**src/rtl/mirfak_wb_stage.sv**
```systemverilog
// Writeback stage: Wishbone classic load/store, load align/extend, exception select, RF write.
// Non-memory ops complete combinationally; aligned memops take 2 + wait cycles with wb_busy_o stalling upstream.
module mirfak_wb_stage (
  input  logic        clk_i,
  input  logic        rst_i,
  input  logic [31:0] wb_pc_i,
  input  logic [31:0] wb_instruction_i,
  input  logic [31:0] wb_ex_mtval_i,
  input  logic [31:0] wb_alu_result_i,
  input  logic [31:0] wb_lsu_wdata_i,
  input  logic        wb_ex_exception_i,
  input  logic [3:0]  wb_ex_xcause_i,
  input  logic        wb_bubble_i,
  input  logic        wb_is_load_i,
  input  logic        wb_is_store_i,
  input  logic        wb_regwrite_i,
  output logic [31:0] dwbm_addr_o,
  output logic [31:0] dwbm_dat_o,
  output logic [3:0]  dwbm_sel_o,
  output logic        dwbm_cyc_o,
  output logic        dwbm_stb_o,
  output logic        dwbm_we_o,
  input  logic [31:0] dwbm_dat_i,
  input  logic        dwbm_ack_i,
  input  logic        dwbm_err_i,
  output logic        rf_we_o,
  output logic [4:0]  rf_waddr_o,
  output logic [31:0] rf_wdata_o,
  output logic [31:0] wb_fwd_data_o,
  output logic        wb_exception_o,
  output logic [3:0]  wb_xcause_o,
  output logic [31:0] wb_mtval_o,
  output logic [31:0] wb_exc_pc_o,
  output logic        wb_retire_o,
  output logic        wb_busy_o
);

  localparam logic [1:0] S_IDLE   = 2'd0;
  localparam logic [1:0] S_ACCESS = 2'd1;
  localparam logic [1:0] S_DONE   = 2'd2;

  logic [1:0]  state_q;
  logic        cyc_q;
  logic [31:0] ld_data_q;
  logic        fault_q;

  logic [2:0]  funct3;
  logic [4:0]  rd;
  logic [31:0] addr;
  logic        valid;
  logic        memop;
  logic        misaligned;
  logic        aligned_memop;
  logic        completion;
  logic        ex_in;
  logic        bus_fault;
  logic        exc;
  logic [3:0]  st_sel;
  logic [31:0] st_dat;
  logic [7:0]  ld_byte;
  logic [15:0] ld_half;
  logic [31:0] ld_ext;

  logic unused_instr_bits;
  assign unused_instr_bits = ^{wb_instruction_i[31:15], wb_instruction_i[6:0]};

  assign funct3 = wb_instruction_i[14:12];
  assign rd     = wb_instruction_i[11:7];
  assign addr   = wb_alu_result_i;
  assign valid  = !wb_bubble_i && !wb_ex_exception_i;
  assign memop  = valid && (wb_is_load_i || wb_is_store_i);

  always_comb begin
    misaligned = 1'b0;
    case (funct3[1:0])
      2'b00:   misaligned = 1'b0;
      2'b01:   misaligned = addr[0];
      default: misaligned = (addr[1:0] != 2'b00);
    endcase
    misaligned = misaligned && memop;
  end

  assign aligned_memop = memop && !misaligned;

  always_comb begin
    st_sel = 4'b1111;
    st_dat = wb_lsu_wdata_i;
    if (wb_is_store_i) begin
      case (funct3[1:0])
        2'b00: begin
          st_sel = 4'b0001 << addr[1:0];
          st_dat = {4{wb_lsu_wdata_i[7:0]}};
        end
        2'b01: begin
          st_sel = addr[1] ? 4'b1100 : 4'b0011;
          st_dat = {2{wb_lsu_wdata_i[15:0]}};
        end
        default: st_sel = 4'b1111;
      endcase
    end
  end

  always_ff @(posedge clk_i or posedge rst_i) begin
    if (rst_i) begin
      state_q     <= S_IDLE;
      cyc_q       <= 1'b0;
      dwbm_we_o   <= 1'b0;
      dwbm_sel_o  <= 4'b0000;
      dwbm_addr_o <= 32'h0;
      dwbm_dat_o  <= 32'h0;
      ld_data_q   <= 32'h0;
      fault_q     <= 1'b0;
    end else begin
      case (state_q)
        S_IDLE: begin
          if (aligned_memop) begin
            dwbm_addr_o <= addr;
            dwbm_dat_o  <= st_dat;
            dwbm_sel_o  <= st_sel;
            dwbm_we_o   <= wb_is_store_i;
            cyc_q       <= 1'b1;
            state_q     <= S_ACCESS;
          end
        end
        S_ACCESS: begin
          // err takes precedence over a simultaneous ack
          if (dwbm_ack_i || dwbm_err_i) begin
            cyc_q   <= 1'b0;
            fault_q <= dwbm_err_i;
            if (!dwbm_we_o) ld_data_q <= dwbm_dat_i;
            state_q <= S_DONE;
          end
        end
        S_DONE:  state_q <= S_IDLE;
        default: state_q <= S_IDLE;
      endcase
    end
  end

  assign dwbm_cyc_o = cyc_q;
  assign dwbm_stb_o = cyc_q;

  assign ld_byte = ld_data_q[{addr[1:0], 3'b000} +: 8];
  assign ld_half = addr[1] ? ld_data_q[31:16] : ld_data_q[15:0];

  always_comb begin
    case (funct3)
      3'b000:  ld_ext = {{24{ld_byte[7]}}, ld_byte};
      3'b001:  ld_ext = {{16{ld_half[15]}}, ld_half};
      3'b100:  ld_ext = {24'h0, ld_byte};
      3'b101:  ld_ext = {16'h0, ld_half};
      default: ld_ext = ld_data_q;
    endcase
  end

  assign completion = ((state_q == S_IDLE) && !aligned_memop) || (state_q == S_DONE);
  assign ex_in      = wb_ex_exception_i && !wb_bubble_i;
  assign bus_fault  = (state_q == S_DONE) && fault_q;
  assign exc        = completion && (ex_in || misaligned || bus_fault);

  always_comb begin
    wb_xcause_o = 4'd0;
    wb_mtval_o  = 32'h0;
    if (exc) begin
      if (ex_in) begin
        wb_xcause_o = wb_ex_xcause_i;
        wb_mtval_o  = wb_ex_mtval_i;
      end else if (misaligned) begin
        wb_xcause_o = wb_is_load_i ? 4'd4 : 4'd6;
        wb_mtval_o  = addr;
      end else begin
        wb_xcause_o = wb_is_load_i ? 4'd5 : 4'd7;
        wb_mtval_o  = addr;
      end
    end
  end

  assign wb_exception_o = exc;
  assign wb_exc_pc_o    = wb_pc_i;
  assign rf_we_o        = completion && valid && wb_regwrite_i && (rd != 5'd0) && !exc;
  assign rf_waddr_o     = rd;
  assign rf_wdata_o     = wb_is_load_i ? ld_ext : wb_alu_result_i;
  assign wb_fwd_data_o  = rf_wdata_o;
  assign wb_retire_o    = completion && !wb_bubble_i && !exc;
  assign wb_busy_o      = ((state_q == S_IDLE) && aligned_memop) || (state_q == S_ACCESS);

endmodule

```
**config.mk**
```make
export PLATFORM = ihp-sg13g2
export DESIGN_NAME = mirfak_wb_stage
export DESIGN_NICKNAME = d
export VERILOG_FILES = /design/src/rtl/mirfak_wb_stage.sv
export SDC_FILE = /design/constraint.sdc
export NUM_CORES = 1
export LEC_CHECK = 0
export BUFFER_PORTS_ARGS = -buffer_cell sg13g2_buf_2
export CORE_MARGIN = 22
export CORE_UTILIZATION = 47
export CTS_CLUSTER_SIZE = 7
export DETAILED_ROUTE_END_ITERATION = 7
export PLACE_DENSITY = 0.9
export REMOVE_ABC_BUFFERS = 1
export SYNTH_ARGS = -nofsm -noshare
export SYNTH_HDL_FRONTEND = slang
export SYNTH_SLANG_ARGS = --single-unit
export TNS_END_PERCENT = 1
```
**constraint.sdc**
```tcl
create_clock -name clk_i -period 3.1 [get_ports clk_i]
set_clock_uncertainty 0.15 [all_clocks]
set_input_delay 0.155 -clock clk_i [delete_from_list [all_inputs] [get_ports clk_i]]
set_output_delay 0.155 -clock clk_i [all_outputs]
set_load 0.1 [all_outputs]
```
==> results of run 1 <==
## cells in the final DEF, fill, tap and decap left out, drive strengths merged, types with 25 or more instances in the layout
| cell | netlist | routed |
|---|---|---|
| a21oi | 55 | 55 |
| a22oi | 28 | 28 |
| buf | 122 | 420 |
| dfrbpq | 105 | 105 |
| dlygate4sd3 | 0 | 95 |
| inv | 21 | 28 |
| mux2 | 122 | 122 |
| nand2 | 85 | 85 |
| nor2b | 25 | 25 |
| o21ai | 27 | 27 |
## through the flow
stage               worst slack, ns  hold WS (ns)  cells  total power [uW]
floorplan                     0.740         0.128    553              4800
global placement               1.22         0.142    956              5410
detailed placement             1.19         0.150    956              5460
CTS                           0.951       0.00188   1075              6710
global route                  0.830       0.00806   1075              6920
finish                        0.961        0.0127   1075              6740
## registers in the layout, summed over array words and instances, names as in the netlist
name and flops:
dwbm_addr_o 32, dwbm_cyc_o 1, dwbm_dat_o 32, dwbm_sel_o 4, dwbm_we_o 1, fault_q 1, ld_data_q 32, state_q 2
## final cells by class
cell class / count / area [um2] / share of cell area, %
inverter: 21 / 114 / 0.708
clock buffer: 17 / 749 / 4.64
timing repair buffer: 498 / 5080 / 31.5
sequential: 105 / 5140 / 31.9
multi-input combinational: 427 / 5010 / 31.1
clock inverter: 7 / 38.1 / 0.236
## final timing paths
check	from	to	slack [ns]	cells past startpoint
setup / recovery	wb_alu_result_i[0]	wb_mtval_o[4]	0.96	9
hold / removal	rst_i	dwbm_addr_o[23]$_DFFE_PP0P_	0.01	2
setup reg to reg	state_q[0]$_DFFE_PP0P_	dwbm_dat_o[25]$_DFFE_PP0P_	1.24	6
hold reg to reg	dwbm_dat_o[0]$_DFFE_PP0P_	dwbm_dat_o[0]$_DFFE_PP0P_	0.16	1
max in group asynchronous	rst_i	ld_data_q[21]$_DFFE_PP0P_	1.90	6
min in group clk_i	wb_lsu_wdata_i[11]	dwbm_dat_o[11]$_DFFE_PP0P_	0.02	3
## metal layers
layer	vias up	share of wire, %	global-route usage [%]
Metal5	-	0.95	0.412
Metal4	8	5.5	0.403
Metal3	327	42	19.0
Metal2	3164	51	32.3
Metal1	3131	-	-
## where the power goes
group | internal, uW | total, uW | switching [uW]
combinational | 741 | 2890 | 2150
sequential | 2450 | 2660 | 210
clock | 779 | 1180 | 403
## logic make-up after synthesis
family                 Yosys count  synth area share, %
AND/OR/NAND/NOR                175                 12.8
flip-flops                     105                 44.4
AO/OA/AOI/OAI                  130                 11.4
buffers and inverters          143                 12.4
multiplexers                   122                 19.1
## worst max-delay path, delay by kind of cell
family / cells / cell delay [ns]
compound gates: 3 / 0.45
simple gates: 1 / 0.07
buf+inv: 5 / 1.15
==> flow_summary.toml, run 1 <==
[layout]
nets = 1275
final_util_pct = 66.3
fin_area_mm2 = 0.0161
drive_gt1_share_pct = 33.0
fill_cells = 1080
synthToLayoutAreaGrowth_pct = 39.2
antenna_cells = 0

[floorplanning]
dieArea_mm2 = 0.0404
boundaryPins = 417
taps = 0
rows = 41
coreArea_mm2 = 0.0243
die_h_um = 201
start_util_pct = 47.7
die_w_um = 201

[synth]
syn_area_mm2 = 0.0116
avgSynthCellArea_um2 = 17.2
synth.distinct_cells = 32
seq_area_frac_synth_pct = 44.4
synth_top_cell_area_share_pct = 44.4
ys_top_cells_by_count = "122 x mux2_1, 105 x dfrbpq_1, 90 x buf_1"
yosys-top-cells-area = "dfrbpq_1 44%, mux2_1 19%, buf_1 5.6%"
synth.most_common_cell = "mux2_1"
netlist_instances = 675
ys_warn_count = 1
yosys.area.top_type = "dfrbpq_1"
synth_flop_cell = "dfrbpq_1"
ys_seq_elements = 105

[critical_path]
worstSetupStartpointType = "input port"
worstPathCellList = "dlygate4sd3_1, buf_2, a21oi_1, nor2_1, a21oi_1, buf_1, buf_1, a21oi_1, buf_2"
critical_path_required_ns = 2.79
crit_path_max_fanout = 8
cp_slowest_cell = "dlygate4sd3_1"
arrival_ns = 1.83
slowest_delay_ns = 0.37
cp_common_cell = "a21oi_1"
path_class = "input port to primary output"
end_kind = "primary output"

[grt]
gr-total-overflow = 0
antenna_found_initial = 0
grt_max_degree = 17
grt_pass1_wl_um = 54800
grt_use_total_pct = 12.7
grt_pass1_vias = 6482

[cts]
cts_setup_buffers = 0
cts_tree = "done"
ctsRootBufferMaster = "buf_8"
clockBufferDepth = 2
htree_levels = 4
postCtsHoldBufs = 95
clock-sinks = 105
clock_latency_ns = 0.29
cts.repair.resized = 0
clk_pin_slew_ns = 0.03
numCtsBuffers = 17

[placed_design]
routabilityCongestion = 0.615
io_buffers = 328
hpwl_um = 30200
placed_area_mm2 = 0.0138

[status]
violations = "max-fanout violations"
status = "finished, violations left"

[sta]
drv_fanout = 1
slew-limit-headroom_pct = 78.7
finalHoldViolCount = 0
setup_violations = 0
tightest_slew_ns = 0.533
finalSetupTns_ns = 0
slew_viol_final = 0
rsz0062_at_grt = "false"
min_period_ns = 2.14
period_share_pct = 69.0
max_freq_ghz = 0.468

[detailed_routing]
ant_nets = 0
wire_per_inst_um = 36.9
num_vias = 6630
wl_metal3_um = 16900
drtIter0Drc = 581
vias_per_cell = 6.17
routed_wl_um = 39700
firstDrtPassIters = 5
drc = 0
wl_metal4_um = 2170
metal2Wirelength_um = 20300

[run]
maxCapViolations = 0

[pwr]
p_leak_uw = 0.673
cellPowerDensity_mw_per_mm2 = 418
vdd_drop_max_v = 0.00450

[min_path]
worst_hold_path_type = "input port to async pin"
Power figures use the tool's default switching activity.
==> inputs of run 2 (changes only) <==
==> constraint.sdc (replaced) <==
create_clock -name clk_i -period 2.2 [get_ports clk_i]
set_clock_uncertainty 0.15 [all_clocks]
set_input_delay 0.11 -clock clk_i [delete_from_list [all_inputs] [get_ports clk_i]]
set_output_delay 0.11 -clock clk_i [all_outputs]
set_load 0.1 [all_outputs]
==> flow_summary.toml, run 2 (same netlist as run 1, synthesis figures left out) <==
[cts]
clock_latency_ns = 0.29
cts_tree = "done"
ctsRootBufferMaster = "buf_8"
htree_levels = 4
numCtsBuffers = 17
clock-sinks = 105
clk_pin_slew_ns = 0.03
clockBufferDepth = 2
cts_setup_buffers = 0

[min_path]
worst_hold_path_type = "input port to flip-flop"
min_path_cells = 4

[pwr]
vdd_drop_max_v = 0.0180
cellPowerDensity_mw_per_mm2 = 567
p_leak_uw = 0.629
p_total_uw = 10000

[layout]
antenna_cells = 0
final_common_cell = "buf_2"
nets = 1292
fill_cells = 951
largestRegisters = "dwbm_addr_o (32), dwbm_dat_o (32), ld_data_q (32)"
synthToLayoutAreaGrowth_pct = 52.7
drive_gt1_share_pct = 33.2
layout_common_cells = "291 x buf_2, 122 x mux2_1, 105 x dfrbpq_1"
final_util_pct = 72.7

[sta]
min_period_ns = 2.14
slew-limit-headroom_pct = 77.5
drv_fanout = 1
setup_violations = 0
slew_viol_final = 0
rsz0062_at_grt = "true"
tightest_slew_ns = 0.565
fin_ws_ns = 0.0592
max_freq_ghz = 0.467
period_share_pct = 97.3
finalHoldViolCount = 0

[floorplanning]
coreArea_mm2 = 0.0243
rows = 41
taps = 0
die_h_um = 201
boundaryPins = 417
dieArea_mm2 = 0.0404
start_util_pct = 47.7
die_w_um = 201

[detailed_routing]
drc = 0
wire_per_inst_um = 39.3
ant_nets = 0
num_vias = 7000
vias_per_cell = 6.41
drtIter0Drc = 467
routed_wl_um = 42900
firstDrtPassIters = 5

[grt]
grt_max_degree = 17
antenna_found_initial = 0
grt_pass1_vias = 6784
grt_pass1_wl_um = 59300
grt_use_total_pct = 13.8
gr-total-overflow = 0

[critical_path]
slowest_delay_ns = 0.36
cp_slowest_cell = "dlygate4sd3_1"
cp-startpoint = "wb_alu_result_i[0]"
end_kind = "primary output"
worstPathCellList = "dlygate4sd3_1, buf_2, buf_1, nor2_1, mux2_1, nand2_2, buf_1, nand2_1, buf_16"
path_class = "input port to primary output"
reg2reg_depth = 5
worstSetupStartpointType = "input port"
crit_path_max_fanout = 8
arrival_ns = 1.88
r2r_start = "state_q[0]$_DFFE_PP0P_"
cp_common_cell = "buf_1"
critical_path_required_ns = 1.94
cp-endpoint = "wb_fwd_data_o[22]"
ff2ff_setup_slack_ns = 0.51
rr_endpoint = "dwbm_addr_o[12]$_DFFE_PP0P_"

[placed_design]
routabilityCongestion = 0.617
hpwl_um = 31700
dp_slack_ns = 0.459
io_buffers = 328

[run]
maxCapViolations = 0

[status]
violations = "max-fanout violations"
status = "finished, violations left"
[run 2: cell type report]
class | count | area, um2 | share of cell area [%]
Clock buffer | 17 | 749 | 4.23
Clock inverter | 7 | 38.1 | 0.215
Inverter | 21 | 114 | 0.646
Multi-Input combinational cell | 427 | 5020 | 28.4
Sequential cell | 105 | 5140 | 29.1
Timing Repair Buffer | 515 | 6630 | 37.5
[run 2: worst min path at each step]
stage / startpoint / to / slack (ns)
6_report: wb_instruction_i[12] / dwbm_dat_o[27]$_DFFE_PP0P_ / 0.05
5_1_grt: wb_instruction_i[12] / dwbm_dat_o[30]$_DFFE_PP0P_ / 0.06
4_1_cts: wb_instruction_i[12] / dwbm_dat_o[30]$_DFFE_PP0P_ / 0.04
3_5_place_dp: wb_pc_i[19] / wb_exc_pc_o[19] / 0.07
3_3_place_gp: wb_pc_i[19] / wb_exc_pc_o[19] / 0.07
2_1_floorplan: wb_instruction_i[7] / rf_waddr_o[0] / 0.07
[run 2: timing repair]
action                                  in CTS  in global routing
endpoints found under the setup margin       0                 19
hold buffers                               102                  0
resized for setup                            0                  2
hold endpoints to repair                    99                  0
[run 2: routing by layer]
layer,global-route usage [%],wire length [um]
Metal2,35.0,21700
Metal3,19.2,17200
Metal4,2.11,3330
Metal5,0.789,685
[run 2: critical path: cells and delay by family]
kind                   cells  cell delay, ns
muxes                      1            0.21
and+or+nand+nor            3            0.56
buffers and inverters      5            0.98
[run 2: stage by stage]
step | hold slack [ns] | area (um2) | setup TNS, ns | instances
finish | 0.0517 | 17700 | 0 | 1092
global route | 0.0597 | 17700 | -0.339 | 1092
CTS | 0.0378 | 17700 | 0 | 1092
detailed placement | 0.0706 | 15200 | 0 | 966
global placement | 0.0706 | 15200 | 0 | 966
floorplan | 0.0700 | 10300 | -8.38 | 553
[run 2: power breakdown]
part / total (uW) / switching [uW] / internal, uW
sequential: 3760 / 306 / 3450
combinational: 4590 / 3150 / 1440
clock: 1690 / 587 / 1100
total: 10000 / 4040 / 5990
